### config.mk
export PLATFORM = asap7
export DESIGN_NAME = quad_gen_flat
export DESIGN_NICKNAME = d
export VERILOG_FILES = /design/src/rtl/quad_pkg.sv /design/src/rtl/quad_gen_if.sv /design/src/rtl/quad_step_timer.sv /design/src/rtl/quad_gen.sv /design/src/flat_wrapper.sv
export SDC_FILE = /design/constraint.sdc
export NUM_CORES = 1
export LEC_CHECK = 0
export BUFFER_PORTS_ARGS = -buffer_cell BUFx3_ASAP7_75t_R
export CAP_MARGIN = 20
export CORE_MARGIN = 2
export CORE_UTILIZATION = 40
export CORNER = TC
export CTS_BUF_LIST = BUFx8_ASAP7_75t_R
export CTS_CLUSTER_DIAMETER = 20
export DETAILED_ROUTE_END_ITERATION = 7
export SYNTH_ARGS = -nofsm -noshare
export SYNTH_HDL_FRONTEND = slang
export SYNTH_HIERARCHICAL = 1
export SYNTH_MINIMUM_KEEP_SIZE = 0
export SYNTH_SLANG_ARGS = --single-unit
### constraint.sdc
# times in ps, capacitances in fF
create_clock -name clk -period 900 [get_ports clk]
set_input_delay 45 -clock clk [delete_from_list [all_inputs] [get_ports clk]]
set_output_delay 45 -clock clk [all_outputs]
set_load 1 [all_outputs]
### src/rtl/quad_pkg.sv
// quad_pkg: shared CPR default, FSM state type and A/B phase table for quadrature generator and decoder
package quad_pkg;
  localparam int CPR_DEF = 4000;
  typedef enum logic {IDLE, RUN} state_t;
  // AB pairs for position[1:0] = 3,2,1,0 (10, 11, 01, 00)
  localparam logic [7:0] PHASE_LUT = 8'b10_11_01_00;
  function automatic logic [1:0] phase_ab(input logic [1:0] p);
    return PHASE_LUT[{p, 1'b0} +: 2];
  endfunction
endpackage

### src/rtl/quad_gen_if.sv
// quad_gen_if: command handshake channel (target position and step period) into quad_gen
interface quad_gen_if #(
  parameter int POS_W = 12,
  parameter int PER_W = 16
);
  logic             valid;
  logic             ready;
  logic [POS_W-1:0] target;
  logic [PER_W-1:0] period;
  modport master(output valid, target, period, input ready);
  modport slave(input valid, target, period, output ready);
endinterface

### src/rtl/quad_step_timer.sv
// quad_step_timer: loadable down-counter whose terminal count (value 1) paces quadrature steps
module quad_step_timer #(
  parameter int W = 16
) (
  input  logic         clk,
  input  logic         reset_n,
  input  logic         clear,
  input  logic         load,
  input  logic         reload,
  input  logic [W-1:0] load_val,
  input  logic [W-1:0] period,
  output logic         tc
);
  logic [W-1:0] cnt;
  assign tc = cnt == W'(1);
  // clear beats load beats reload; otherwise count down and rest at zero
  always_ff @(posedge clk or negedge reset_n)
    if (!reset_n) cnt <= '0;
    else cnt <= clear ? '0 : load ? load_val : reload ? period : cnt == '0 ? cnt : cnt - 1'b1;
endmodule

### src/rtl/quad_gen.sv
// quad_gen: quadrature A/B generator stepping toward a target on a CPR circle; index output Z with QUAD_GEN_INDEX_EN
module quad_gen import quad_pkg::*; #(
  parameter int CPR   = CPR_DEF,
  parameter int POS_W = 12,
  parameter int PER_W = 16
) (
  input  logic             clk,
  input  logic             reset_n,
  quad_gen_if.slave        cmd,
  input  logic             abort,
  output logic             A,
  output logic             B,
  output logic [POS_W-1:0] position,
  output logic             dir,
  output logic             busy,
  output logic             done,
  output logic             err
`ifdef QUAD_GEN_INDEX_EN
  ,
  output logic             Z
`endif
);
  localparam logic [POS_W-1:0] LAST = POS_W'(CPR - 1);
  state_t state, state_nx;
  logic [POS_W-1:0] tgt, pos_nx, end_tgt;
  logic [PER_W-1:0] per, p1, load_val;
  logic [31:0] df;
  logic accept, bad, same, go, fwd, step_dir, step, arrive, tc;
  // Command decode, shortest-way direction and next position; a period of 1 steps on the accept edge itself
  always_comb begin
    p1 = cmd.period == '0 ? PER_W'(1) : cmd.period;
    load_val = p1 == PER_W'(1) ? PER_W'(1) : p1 - 1'b1;
    accept = cmd.valid & cmd.ready;
    bad = 32'(cmd.target) >= 32'(CPR);
    same = cmd.target == position;
    go = accept & ~bad & ~same;
    df = cmd.target >= position ? 32'(cmd.target) - 32'(position) : 32'(cmd.target) + 32'(CPR) - 32'(position);
    fwd = df <= 32'(CPR / 2);
    step_dir = state == IDLE ? fwd : dir;
    step = state == IDLE ? go & (p1 == PER_W'(1)) : tc & ~abort;
    pos_nx = !step ? position : step_dir ? (position == LAST ? '0 : position + 1'b1) : (position == '0 ? LAST : position - 1'b1);
    end_tgt = state == IDLE ? cmd.target : tgt;
    arrive = step & (pos_nx == end_tgt);
    state_nx = state == IDLE ? (go & ~arrive ? RUN : IDLE) : (abort | arrive ? IDLE : RUN);
  end
  quad_step_timer #(.W(PER_W)) u_timer (
    .clk      (clk),
    .reset_n  (reset_n),
    .clear    (state_nx == IDLE),
    .load     (go),
    .reload   (tc),
    .load_val (load_val),
    .period   (per),
    .tc       (tc)
  );
  // FSM, position and all outputs update on one edge so A/B/Z can never disagree with position
  always_ff @(posedge clk or negedge reset_n)
    if (!reset_n) begin
      state <= IDLE;
      position <= '0;
      {A, B} <= 2'b00;
      dir <= 1'b1;
      busy <= 1'b0;
      done <= 1'b0;
      err <= 1'b0;
      cmd.ready <= 1'b0;
      tgt <= '0;
      per <= PER_W'(1);
`ifdef QUAD_GEN_INDEX_EN
      Z <= 1'b1;
`endif
    end else begin
      state <= state_nx;
      position <= pos_nx;
      {A, B} <= phase_ab(pos_nx[1:0]);
      busy <= state_nx == RUN;
      cmd.ready <= state_nx == IDLE;
      done <= (accept & same) | arrive;
      err <= accept & bad;
`ifdef QUAD_GEN_INDEX_EN
      Z <= pos_nx == '0;
`endif
      if (go) begin
        tgt <= cmd.target;
        per <= p1;
        dir <= fwd;
      end
    end
endmodule
### src/flat_wrapper.sv
// flat-port wrapper written by rule: the top's interface ports become plain ports
module quad_gen_flat import quad_pkg::*;
#(
  parameter int CPR   = CPR_DEF,
  parameter int POS_W = 12,
  parameter int PER_W = 16
)
  (clk, reset_n, abort, A, B, position, dir, busy, done, err, cmd_valid, cmd_target, cmd_period, cmd_ready);
  quad_gen_if #(.POS_W(POS_W), .PER_W(PER_W)) cmd_i ();
  input  logic clk;
  input  logic reset_n;
  input  logic abort;
  output logic A;
  output logic B;
  output logic [POS_W-1:0] position;
  output logic dir;
  output logic busy;
  output logic done;
  output logic err;
  input wire logic [$bits(cmd_i.valid)-1:0] cmd_valid;
  input wire logic [$bits(cmd_i.target)-1:0] cmd_target;
  input wire logic [$bits(cmd_i.period)-1:0] cmd_period;
  output wire logic [$bits(cmd_i.ready)-1:0] cmd_ready;
  assign cmd_i.valid = cmd_valid;
  assign cmd_i.target = cmd_target;
  assign cmd_i.period = cmd_period;
  assign cmd_ready = cmd_i.ready;
  quad_gen #(.CPR(CPR), .POS_W(POS_W), .PER_W(PER_W)) u_core (.clk(clk), .reset_n(reset_n), .cmd(cmd_i), .abort(abort), .A(A), .B(B), .position(position), .dir(dir), .busy(busy), .done(done), .err(err));
endmodule
* Word-level counts from Yosys, hierarchy flattened
Cells that the tools add are included.
** Word-level totals
- Input port bits :: 32
- Register bits after elaboration :: 63
- Output and inout port bits :: 19
** Cells by class
- Shift operators :: 1
- $add $sub $neg :: 7
- Reductions and logical operators :: 3
- Muxes and demuxes :: 17
- Eq/ne operators :: 6
- Bitwise gates (word level) :: 16
- Magnitude comparators :: 3
** Operators with widths (count)
- two-way mux 16 bit :: 6
- two-way mux 12 bit :: 5
- == test 16 x 1 -> 1 bit, second input constant :: 2
- <= comparator 32 x 11 -> 1 bit, second input constant :: 1
- zero test 16 bit :: 2
- two-way mux 32 bit :: 1
- subtractor 16 x 1 -> 16 bit, second input constant :: 2
- subtractor 32 x 12 -> 32 bit :: 1
- == test 12 bit :: 2
- adder 12 x 12 -> 13 bit, second input constant :: 1
- subtractor 12 x 12 -> 13 bit :: 1
- adder 12 x 1 -> 12 bit, second input constant :: 1
- == test 12 bit, second input constant :: 1
- greater-or-equal comparator 12 bit :: 1
- greater-or-equal comparator 12 bit, second input constant :: 1
- zero test 12 bit :: 1
- subtractor 12 x 1 -> 12 bit, second input constant :: 1
- bitwise AND 1 bit :: 9
- variable part select 8 x 4 -> 2 bit, first input constant :: 1
- two-way mux 1 bit :: 5
- NOT 1 bit :: 5
- inequality test 4 bit, second input constant :: 1
- bitwise OR 1 bit :: 2

* Depth between registers and ports, before layout
Gate-level depths: netlist of run 1.
- Depth in word-level cells :: 14
- Depth in mapped cells :: 21
- Mapped depth without buffers :: 18

* Cells and area by module
The synthesis of run 1 kept the hierarchy.
** By module, submodules not included
- quad_gen :: area each 78.980 um2, times used 1, cells an instance 649
- quad_step_timer :: area each 17.511 um2, times used 1, cells an instance 118

* Worst setup path before layout of run 1
No wires, ideal clock.
- Path kind :: register -> register
- Start point :: register u_core.position[6]
- End point :: register u_core.u_timer.cnt[10]
- Stages on the path, launching flop included :: 20
- Setup slack :: 166.6 ps
- Path buffers :: 3
- Required time :: 891.5 ps
- Arrival time :: 724.9 ps
- Cell sequence :: DFFASRHQNx1 BUFx2 NAND2x1 INVx1 FAx1 AO32x1 AO221x1 OA211x2 AO21x1 XNOR2x1 BUFx3 OA211x2 OR3x2 XNOR2x1 OR5x1 OR4x1 OAI21x1 AOI21x1 BUFx3 OA211x2
** Between the ends
- Word-level cells in the longest chain between the ends :: 13
- Elaborated cells between the ends (all ways) :: 30
- Classes of those cells :: add/sub: 4; order compare: 2; eq/ne: 4; mux: 12; bitwise: 7; reduce/logical: 1
** Ends and longest elaborated chain
- start, declared :: line quad_gen.sv:13 : output logic [POS_W-1:0] position,
- start signal, assigned :: line quad_gen.sv:74 : position <= pos_nx;
- subtractor 32 x 12 -> 32 bit (tied with other cells) :: line quad_gen.sv:37 : df = cmd.target >= position ? 32'(cmd.target) - 32'(position) : 32'(cmd.target) + 32'(CPR) - 32'(position);
- two-way mux 32 bit / NOT 1 bit (equally long branches) :: line quad_gen.sv:37, quad_gen.sv:36
- <= comparator 32 x 11 -> 1 bit / bitwise AND 1 bit (equally long branches) :: line quad_gen.sv:38, quad_gen.sv:36
- two-way mux 1 bit / bitwise AND 1 bit (equally long branches) :: line quad_gen.sv:39, quad_gen.sv:40
- two-way mux 12 bit / two-way mux 1 bit (equally long branches) :: line quad_gen.sv:41, quad_gen.sv:40
- two-way mux 12 bit :: line quad_gen.sv:41 : pos_nx = !step ? position : step_dir ? (position == LAST ? '0 : position + 1'b1) : (position == '0 ? LAST : po ...
- == test 12 bit :: line quad_gen.sv:43 : arrive = step & (pos_nx == end_tgt);
- bitwise AND 1 bit :: line quad_gen.sv:43
- NOT 1 bit :: line quad_gen.sv:44 : state_nx = state == IDLE ? (go & ~arrive ? RUN : IDLE) : (abort | arrive ? IDLE : RUN);
- bitwise AND 1 bit :: line quad_gen.sv:44
- two-way mux 1 bit (2 in series) :: line quad_gen.sv:44
- inequality test 4 bit (no line) / two-way mux 16 bit (equally long branches)
- end signal, assigned :: line quad_step_timer.sv:19 : else cnt <= clear ? '0 : load ? load_val : reload ? period : cnt == '0 ? cnt : cnt - 1'b1;
- end, declared :: line quad_step_timer.sv:14 : logic [W-1:0] cnt;
Parallel ways exist; a longest one is shown, timed or not.
A chain may end at the register's enable or synchronous reset.

* Final worst setup path of run 1
- Start point :: register u_core.position[5]
- End point :: register u_core.u_timer.cnt[9]
Same word-level chain as after synthesis.

==> results.json, run 1 <==
{
  "numCtsBuffers": 9,
  "fin_util_pct": 45.09,
  "m4_usage_pct": 2.351,
  "synth-simple-area-share_pct": 27.05,
  "start_util_pct": 41.32,
  "portBuffers": 50,
  "finClkSkew_ps": 3.473,
  "cp_data_arrival_time_ps": 846,
  "fin_crit_sh_pct": 88.77,
  "drtIter0Drc": 248,
  "grt_max_degree": 63,
  "setup_viol": 0,
  "first_global_vias": 6430,
  "yosys_warnings": 34,
  "mappedNetlistArea_um2": 96.49,
  "reg2regPathDepth": 16,
  "holdPathStages": 2,
  "setup_slack_ps": 101.1,
  "synth_compound_area_share_pct": 27.35,
  "yosysTopAreaCellShare_pct": 24.36,
  "path_clk_slew_ps": 16,
  "insertion_delay_ps": 55,
  "synthAdderAreaFrac_pct": 1.813,
  "timing_worst_slew_pin_value_ps": 207.2,
  "grt.overflow.total": 0,
  "rows": 56,
  "final_cell_mix": "AO21x1 (78), INVx1 (69), DFFASRHQNx1 (62), TIEHIx1 (62), BUFx3 (59)",
  "layout_commonest_cell": "AO21x1",
  "cts_root_buf": "BUFx8",
  "worstHoldStart": "cmd_period[2]",
  "synth-seq-cells": 62,
  "status": "complete, no violations",
  "timing.fmax_mhz": 1252,
  "die_h_um": 19.53,
  "grt_util_m2_pct": 18.92,
  "r2r_end": "u_core/u_timer/cnt[9]",
  "min_to": "u_core/per[2]",
  "die_area_um2": 381.5,
  "cts_resized": 0,
  "drc": 0,
  "drv_cap": 0,
  "syn_inst": 767,
  "rrSetupSlack_ps": 101,
  "hold_violations": 0,
  "avgSynthCellArea_um2": 0.1258,
  "rsz0062_at_grt": "false",
  "drt-pass1-iter-count": 4,
  "grt_usage_pct": 7.278,
  "dp_hpwl_um": 1786,
  "holdWs_ps": 16.73,
  "area_growth_pct": 9.127,
  "pre_cts_ws_ps": 113.9,
  "synth_comb_area_leader": "compound AO/OA/AOI/OAI gates",
  "peakVddDrop_mv": 1.832,
  "tns_ps": 0,
  "start_kind": "flop",
  "grt_pass1_wl_um": 3580,
  "relSlewSlack_pct": 35.24,
  "layout-drive-gt1-share_pct": 34.98,
  "fin_crit_ps": 798.9,
  "h-tree-depth": 3,
  "wl_per_cell_um": 2.453,
  "crit_fanout": 16,
  "synth-xor-area-share_pct": 11.59,
  "synth.area.top_cells": "DFFASRHQNx1 (24%), XNOR2x2 (7.5%), AO21x1 (7.1%)",
  "clock_path_buffers": 2,
  "vias": 7549,
  "power.leakage_uw": 0.08003,
  "cts_tree": "done",
  "via_per_inst": 7.831,
  "n_antenna_cell": 0,
  "worst_setup_path_end_kind": "flop",
  "hp-class": "in2reg",
  "power_density_mw_per_mm2": 5696,
  "post_cts.repair.setup_buffers": 0,
  "finalNetCount": 886,
  "final-max-slew-violation-count": 0,
  "drt_wl_total_um": 2365,
  "required_ps": 947,
  "cts.sinks": 62,
  "coreArea_um2": 233.5,
  "top_usage_layer": "M2",
  "synth.largest_area_cell": "DFFASRHQNx1",
  "holdBufCountCts": 0,
  "reg2reg_from": "u_core/position[5]",
  "io_pins": 51,
  "setup.worst_path.class": "reg2reg",
  "synth_cell_types": 49,
  "grt_util_m3_pct": 12.94,
  "n_fill_cell": 1268,
  "gp_congestion": 0.5776,
  "total_power_uw": 599.7,
  "antenna_left": 0,
  "ys_seq_area_share_pct": 24.36,
  "die_w_um": 19.53
}
## cells in the mapped netlist (all sizes together)
cell	n
AO21	79
INV	69
DFFASRHQN	62
XNOR2	51
BUF	49
AND3	44
NAND2	41
NOR2	40
OA21	38
AND2	37
AND4	29
OA211	28
OR3	27
OR2	25
XOR2	18
OAI21	17
OR4	15
AND5	10
OA22	9
AO22	8
AOI21	8
OA31	8
AO221	7
AOI211	6
AOI22	6
FA	6
OR5	5
MAJ	4
NOR3	4
AO31	3
AO32	3
AO211	2
NAND3	2
OAI22	2
TIEHI	2
AO33	1
AOI221	1
OA222	1
## layout make-up
cell class	instances	area, um^2	share of cell area [%]
clock inverter	4	0.2770	0.2631
tie	62	2.712	2.575
multi-input combinational	585	65.42	62.13
timing repair buffer	59	5.161	4.902
sequential	62	23.50	22.32
clock buffer	11	1.925	1.828
inverter	69	3.033	2.880
tap	112	3.266	3.102
## flip-flops by register name (all words and copies together), names as in the netlist
register	cells
u_core/dir	1
u_core/B	1
u_core/per	16
u_core/tgt	12
u_core/done	1
u_core/busy	1
u_core/cmd.ready	1
u_core/u_timer/cnt	16
u_core/err	1
u_core/position	12
## where the power goes
group / switching (uW) / internal, uW / leakage, uW
combinational: 181 / 195 / 0.0668
sequential: 32.2 / 114 / 0.0103
clock: 34.0 / 42.8 / 0.00291
## cells by family after synthesis
| group | after synthesis |
|---|---|
| compound gates | 227 |
| xor+xnor | 69 |
| fa+ha+maj | 10 |
| buf+inv | 118 |
| flops | 62 |
| other cells | 2 |
| simple gates | 279 |
## metrics by stage
step           area [um^2]  cells
2_1_floorplan        99.11    827
3_3_place_gp         103.1    949
3_5_place_dp         103.1    949
4_1_cts              105.3    964
5_1_grt              105.3    964
6_report             105.3    964
## metal layers
layer	routed length (um)	vias to the layer above
M1	-	2801
M2	1046	4284
M3	1047	423
M4	226	41
M5	45	0
M6	0	0
M7	0	-
## worst max-delay path: stages, from the launching register on
cell	delay, ps
DFFASRHQNx1	108
FAx1	92
INVx1	29
OR4x1	40
OA211x2	36
OR3x1	36
AO31x2	23
OR4x1	42
AOI22x1	56
OA31x2	65
AND4x1	35
OR4x1	26
XOR2x2	30
OR5x1	50
OAI21x1	20
AOI21x1	35
OA211x2	58
## worst max path at each step
stage	from	end	slack (ps)
5_1_grt	u_core/position[5]	u_core/u_timer/cnt[9]	76
4_1_cts	u_core/position[5]	u_core/u_timer/cnt[9]	111
6_report	u_core/position[5]	u_core/u_timer/cnt[9]	101
3_3_place_gp	u_core/position[5]	u_core/u_timer/cnt[7]	125
2_1_floorplan	u_core/position[6]	u_core/u_timer/cnt[10]	167
3_5_place_dp	u_core/position[5]	u_core/u_timer/cnt[7]	114
No activity file was read; power rests on OpenSTA's default activity.
==> inputs of run 2 (changes only) <==
--- a/config.mk
+++ b/config.mk
@@ -5,14 +5,15 @@
 export SDC_FILE = /design/constraint.sdc
 export NUM_CORES = 1
 export LEC_CHECK = 0
-export BUFFER_PORTS_ARGS = -buffer_cell BUFx3_ASAP7_75t_R
+export BUFFER_PORTS_ARGS = -buffer_cell BUFx2_ASAP7_75t_R
 export CAP_MARGIN = 20
 export CORE_MARGIN = 2
-export CORE_UTILIZATION = 40
+export CORE_UTILIZATION = 57
 export CORNER = TC
 export CTS_BUF_LIST = BUFx8_ASAP7_75t_R
 export CTS_CLUSTER_DIAMETER = 20
 export DETAILED_ROUTE_END_ITERATION = 7
+export PLACE_DENSITY = 0.81
 export SYNTH_ARGS = -nofsm -noshare
 export SYNTH_HDL_FRONTEND = slang
 export SYNTH_HIERARCHICAL = 1
==> constraint.sdc (replaced) <==
# times in ps, capacitances in fF
create_clock -name clk -period 725 [get_ports clk]
set_input_delay 36.25 -clock clk [delete_from_list [all_inputs] [get_ports clk]]
set_output_delay 36.25 -clock clk [all_outputs]
set_load 1 [all_outputs]
==> run 2 against run 1 <==
  * Flip-flop and latch count stayed put
  * Register-to-register slack lost 89 ps
  * Maximum frequency rose by 12%
  * Critical path type unchanged
  * Critical endpoint is now u_core/u_timer/cnt[2]
  * Largest cell class unchanged
==> results.json, run 2 (synthesized netlist as in run 1, its figures left out) <==
{
  "drc": 0,
  "grt_util_m3_pct": 19.00,
  "drt_wl_total_um": 2340,
  "holdWs_ps": 10.41,
  "required_ps": 773,
  "die_w_um": 17.01,
  "cp_top_family": "compound AO/OA/AOI/OAI gates",
  "n_antenna_cell": 0,
  "r2r_end": "u_core/u_timer/cnt[2]",
  "top_usage_layer": "M2",
  "clock_path_buffers": 2,
  "start_kind": "flop",
  "fin_crit_ps": 713.0,
  "grt_max_degree": 36,
  "reg2reg_from": "u_core/position[4]",
  "cts_tree": "done",
  "endpoint": "u_core/u_timer/cnt[2]",
  "rows": 47,
  "crit_cells": 18,
  "peakVddDrop_mv": 2.404,
  "die_area_um2": 289.3,
  "insertion_delay_ps": 54,
  "die_h_um": 17.01,
  "hold_violations": 0,
  "tns_ps": 0,
  "worst_setup_path_end_kind": "flop",
  "grt_usage_pct": 9.633,
  "drtIter0Drc": 326,
  "timing_worst_slew_pin_value_ps": 168.0,
  "finalNetCount": 924,
  "cts_resized": 0,
  "final-max-slew-violation-count": 0,
  "layout.area.seq_um2": 23.50,
  "dp_hpwl_um": 1788,
  "reg2regPathDepth": 18,
  "crit_fanout": 10,
  "path_buf_inv": 3,
  "relSlewSlack_pct": 47.49,
  "grt_pass1_wl_um": 3591,
  "m4_usage_pct": 2.579,
  "layout-drive-gt1-share_pct": 37.93,
  "cp_data_arrival_time_ps": 761,
  "crit_slowest_cell": "DFFASRHQNx1",
  "start_util_pct": 58.92,
  "drv_cap": 0,
  "status": "complete, no violations",
  "vias": 7890,
  "via_per_inst": 8.010,
  "holdBufCountCts": 0,
  "fin_crit_sh_pct": 98.35,
  "hp-class": "in2async",
  "timing.fmax_mhz": 1402,
  "gp_congestion": 0.6496,
  "path_cells": "BUFx3 > FAx1 > BUFx3 > OR4x1 > OA211x2 > OR3x1 > AO31x2 > OR4x1 > AO22x2 > BUFx3 > AO31x2 > OA211x2 > OR4x1 > AO21x1 > OR4x1 > OAI21x1 > AOI21x1 > OA211x2",
  "area_growth_pct": 11.85,
  "n_fill_cell": 857,
  "power.leakage_uw": 0.08392,
  "wl_per_cell_um": 2.376,
  "crit_start": "u_core/position[4]",
  "h-tree-depth": 3,
  "setup_viol": 0,
  "rrSetupSlack_ps": 12,
  "io_pins": 51,
  "top_regs": "u_core/per (16), u_core/u_timer/cnt (16)",
  "drt-pass1-iter-count": 4,
  "cts.sinks": 62,
  "setup.worst_path.class": "reg2reg",
  "worst_path_most_repeated_cell": "OR4x1",
  "portBuffers": 50,
  "coreArea_um2": 163.8,
  "grt.overflow.total": 0,
  "first_global_vias": 7072,
  "power_density_mw_per_mm2": 7125,
  "path_clk_slew_ps": 16,
  "critical-path-max-stage-delay_ps": 63,
  "layout_commonest_cell": "AO21x1",
  "cts_root_buf": "BUFx8",
  "finClkSkew_ps": 3.718,
  "numCtsBuffers": 9,
  "final_cell_mix": "AO21x1 (77), INVx1 (68), DFFASRHQNx1 (62), TIEHIx1 (62), BUFx2 (50)",
  "grt_util_m2_pct": 22.87,
  "antenna_left": 0,
  "rsz0062_at_grt": "false",
  "multi_input_area_um2": 65.80
}
-- run 2: final cells by class --
type | count | area share [%]
Multi-Input combinational cell | 587 | 60.97
Sequential cell | 62 | 21.78
Timing Repair Buffer | 95 | 7.079
Inverter | 69 | 2.810
Tap cell | 94 | 2.540
Tie cell | 62 | 2.513
Clock buffer | 10 | 1.621
Clock inverter | 6 | 0.6890
-- run 2: worst min path at each step --
stage / to / startpoint / slack [ps] / cells after the start
CTS: u_core/per[2] / cmd_period[2] / 10 / 2
detailed placement: u_core/tgt[11] / u_core/tgt[11] / 62 / 1
global route: u_core/per[2] / cmd_period[2] / 9 / 2
floorplan: u_core/dir / reset_n / 10 / 0
global placement: u_core/tgt[11] / u_core/tgt[11] / 61 / 1
finish: u_core/tgt[7] / reset_n / 10 / 1
-- run 2: repair_timing --
| action | in CTS | in global routing |
|---|---|---|
| setup buffers | 3 | 13 |
| endpoints found under the setup margin | 13 | 16 |
| pin swaps | 2 | 18 |
| cloned | 0 | 2 |
-- run 2: worst reg2reg max path, stage delays in order (launching register included) --
cell	delay (ps)
DFFASRHQNx1	63
BUFx3	36
FAx1	59
BUFx3	27
OR4x1	37
OA211x2	37
OR3x1	37
AO31x2	23
OR4x1	44
AO22x2	42
BUFx3	27
AO31x2	21
OA211x2	35
OR4x1	33
AO21x1	31
OR4x1	47
OAI21x1	29
AOI21x1	31
OA211x2	48
-- run 2: per-stage QoR --
stage	area [um^2]	setup slack, ps	total power (uW)	util [%]	std cells
after global placement	103.8	3.105	645.3	63.37	951
after floorplan	99.32	1.538	608.3	-	827
after global routing	107.9	0.1674	793.0	65.90	985
final	107.9	11.95	768.9	65.90	985
after detailed placement	103.8	-10.84	653.9	63.37	951
after CTS	106.5	0.5153	751.8	65.05	970
-- run 2: power by group --
part / internal, uW / switching (uW)
Sequential: 142 / 31.6
Combinational: 255 / 245
Clock: 50.9 / 44.1
-- run 2: layer usage --
layer	wire, um	share of wire [%]	up-vias
M6	0	0	0
M1	-	-	2883
M3	1123	48	690
M2	809	35	4266
M5	64	2.7	0
M7	0	0	-
M4	343	15	51
==> inputs of run 3 (changes only) <==
--- a/config.mk
+++ b/config.mk
@@ -5,7 +5,7 @@
 export SDC_FILE = /design/constraint.sdc
 export NUM_CORES = 1
 export LEC_CHECK = 0
-export BUFFER_PORTS_ARGS = -buffer_cell BUFx2_ASAP7_75t_R
+export BUFFER_PORTS_ARGS = -buffer_cell BUFx4_ASAP7_75t_R
 export CAP_MARGIN = 20
 export CORE_MARGIN = 2
 export CORE_UTILIZATION = 57
==> run 3 against run 2 <==
  * Combinational power is 1% higher
  * Die area is the same
  * Routed wire length is 2.0% higher
  * Cell area up 1.4%
  * Hold slack got worse by 8.3 ps
  * Setup slack got worse by 0.20 ps
  * Clock power shrank 6.1%
  * Count of clock-buffer cells in the layout is the same
  * Sequential share of layout area is 0.29 points lower
  * Highest routed layer is now M6
==> results.json, run 3 (synthesized netlist as in run 1, its figures left out) <==
{
  "reg2reg_from": "u_core/position[5]",
  "h-tree-depth": 3,
  "dpl-instance-area_um2": 105.1,
  "finalNetCount": 926,
  "first_global_vias": 7101,
  "gp_congestion": 0.6541,
  "path_clk_slew_ps": 15,
  "n_fill_cell": 847,
  "holdWs_ps": 2.123,
  "switching_power_uw": 318.2,
  "cts_tree": "done",
  "timing.fmax_mhz": 1402,
  "antenna_left": 0,
  "p_clk_share_pct": 11.6,
  "hold_violations": 0,
  "drt-pass1-iter-count": 4,
  "area_growth_pct": 13.36,
  "io_pins": 51,
  "status": "complete, no violations",
  "via_per_inst": 8.224,
  "reg2regPathDepth": 17,
  "grt_usage_pct": 9.720,
  "power.leakage_uw": 0.08793,
  "place_inst": 950,
  "fin_crit_sh_pct": 98.38,
  "die_w_um": 17.01,
  "final_cell_mix": "AO21x1 (76), INVx1 (69), DFFASRHQNx1 (62), TIEHIx1 (62), BUFx4 (50)",
  "cts_root_buf": "BUFx8",
  "crit_fanout": 8,
  "finClkSkew_ps": 3.048,
  "start_util_pct": 58.92,
  "die_h_um": 17.01,
  "layout-drive-gt1-share_pct": 38.00,
  "grt_pass1_wl_um": 3625,
  "clock_path_buffers": 2,
  "cp_data_arrival_time_ps": 761,
  "drc": 0,
  "numCtsBuffers": 9,
  "die_area_um2": 289.3,
  "start_kind": "flop",
  "insertion_delay_ps": 54,
  "grt_max_degree": 63,
  "comb_power_share_pct": 65.9,
  "finalInstanceArea_um2": 109.4,
  "top_regs": "u_core/per (16), u_core/u_timer/cnt (16)",
  "coreArea_um2": 163.8,
  "drtIter0Drc": 279,
  "n_antenna_cell": 0,
  "peakVddDrop_mv": 2.403,
  "worst_setup_path_end_kind": "flop",
  "cts.sinks": 62,
  "layout_commonest_cell": "AO21x1",
  "setup.worst_path.class": "reg2reg",
  "required_ps": 772,
  "portBuffers": 50,
  "fin_crit_ps": 713.3,
  "power_density_mw_per_mm2": 7045,
  "relSlewSlack_pct": 45.78,
  "grt.overflow.total": 0,
  "rows": 47,
  "vias": 8109,
  "layout.area.seq_um2": 23.50,
  "drt_wl_total_um": 2387,
  "hp-class": "in2async",
  "p_int_uw": 452.2,
  "timing_worst_slew_pin_value_ps": 173.5,
  "fin_cells": 986,
  "rrSetupSlack_ps": 12,
  "drv_cap": 0,
  "setup_viol": 0,
  "fin_util_pct": 66.79,
  "wl_per_cell_um": 2.421,
  "switching_share_pct": 41.30,
  "dp_hpwl_um": 1804,
  "p_seq_share_pct": 22.6,
  "multi_input_area_um2": 66.08,
  "final-max-slew-violation-count": 0,
  "crit_start": "u_core/position[5]"
}
-- run 3: stage by stage --
| step | TNS (ps) | worst slack (ps) | total power (uW) |
|---|---|---|---|
| floorplan | 0 | 1.538 | 608.3 |
| global placement | 0 | 12.33 | 651.3 |
| detailed placement | -108.4 | -9.791 | 659.6 |
| CTS | 0 | 2.245 | 752.0 |
| global route | -0.3440 | -0.3440 | 793.1 |
| finish | 0 | 11.75 | 770.5 |
-- run 3: metal layers --
layer / GRT usage (%) / wire, um
M2: 23.20 / 803
M3: 18.77 / 1139
M4: 3.086 / 382
M5: 2.179 / 56
M6: 0.04302 / 5
M7: 0.09921 / 0
-- run 3: final cells by class --
cell class | count | area share [%]
tie cells | 62 | 2.479
inverters | 69 | 2.773
clock buffers | 10 | 1.600
well taps | 94 | 2.506
flip-flops and latches | 62 | 21.49
repair buffers | 96 | 8.451
multi-input cells | 588 | 60.41
clock inverters | 5 | 0.2933
-- run 3: final timing paths --
path / to
min: u_core/position[6]
max in group asynchronous: u_core/per[0]
max reg2reg: u_core/u_timer/cnt[5]
max: u_core/u_timer/cnt[5]
min reg2reg: u_core/tgt[11]
min in group clk: u_core/per[2]
-- run 3: what timing repair did --
action	in CTS	in global routing
endpoints found under the setup margin	13	14
pin swaps	4	14
gates cloned	0	3
gates resized for setup	0	4
setup buffers	5	13
hold buffers	0	0
-- run 3: power groups by stage --
stage | clock (uW) | combinational, uW | sequential [uW]
final | 89.1 | 507 | 174
after CTS | 89.3 | 489 | 173
after detailed placement | 0 | 484 | 175
after global routing | 93.4 | 524 | 176
after global placement | 0 | 477 | 175
after floorplan | 0 | 438 | 170
-- run 3: critical path: stages (launching register included) --
cell and delay, ps:
DFFASRHQNx1 78, OR2x2 38, FAx1 85, INVx1 28, AND3x1 35, AO221x1 29, OA211x2 27, AO21x2 30
XOR2x2 37, BUFx3 27, OA211x2 37, OA31x2 25, OR4x1 37, AO21x1 29, OR4x1 47, OAI21x1 30
AOI21x1 34, OA211x2 50
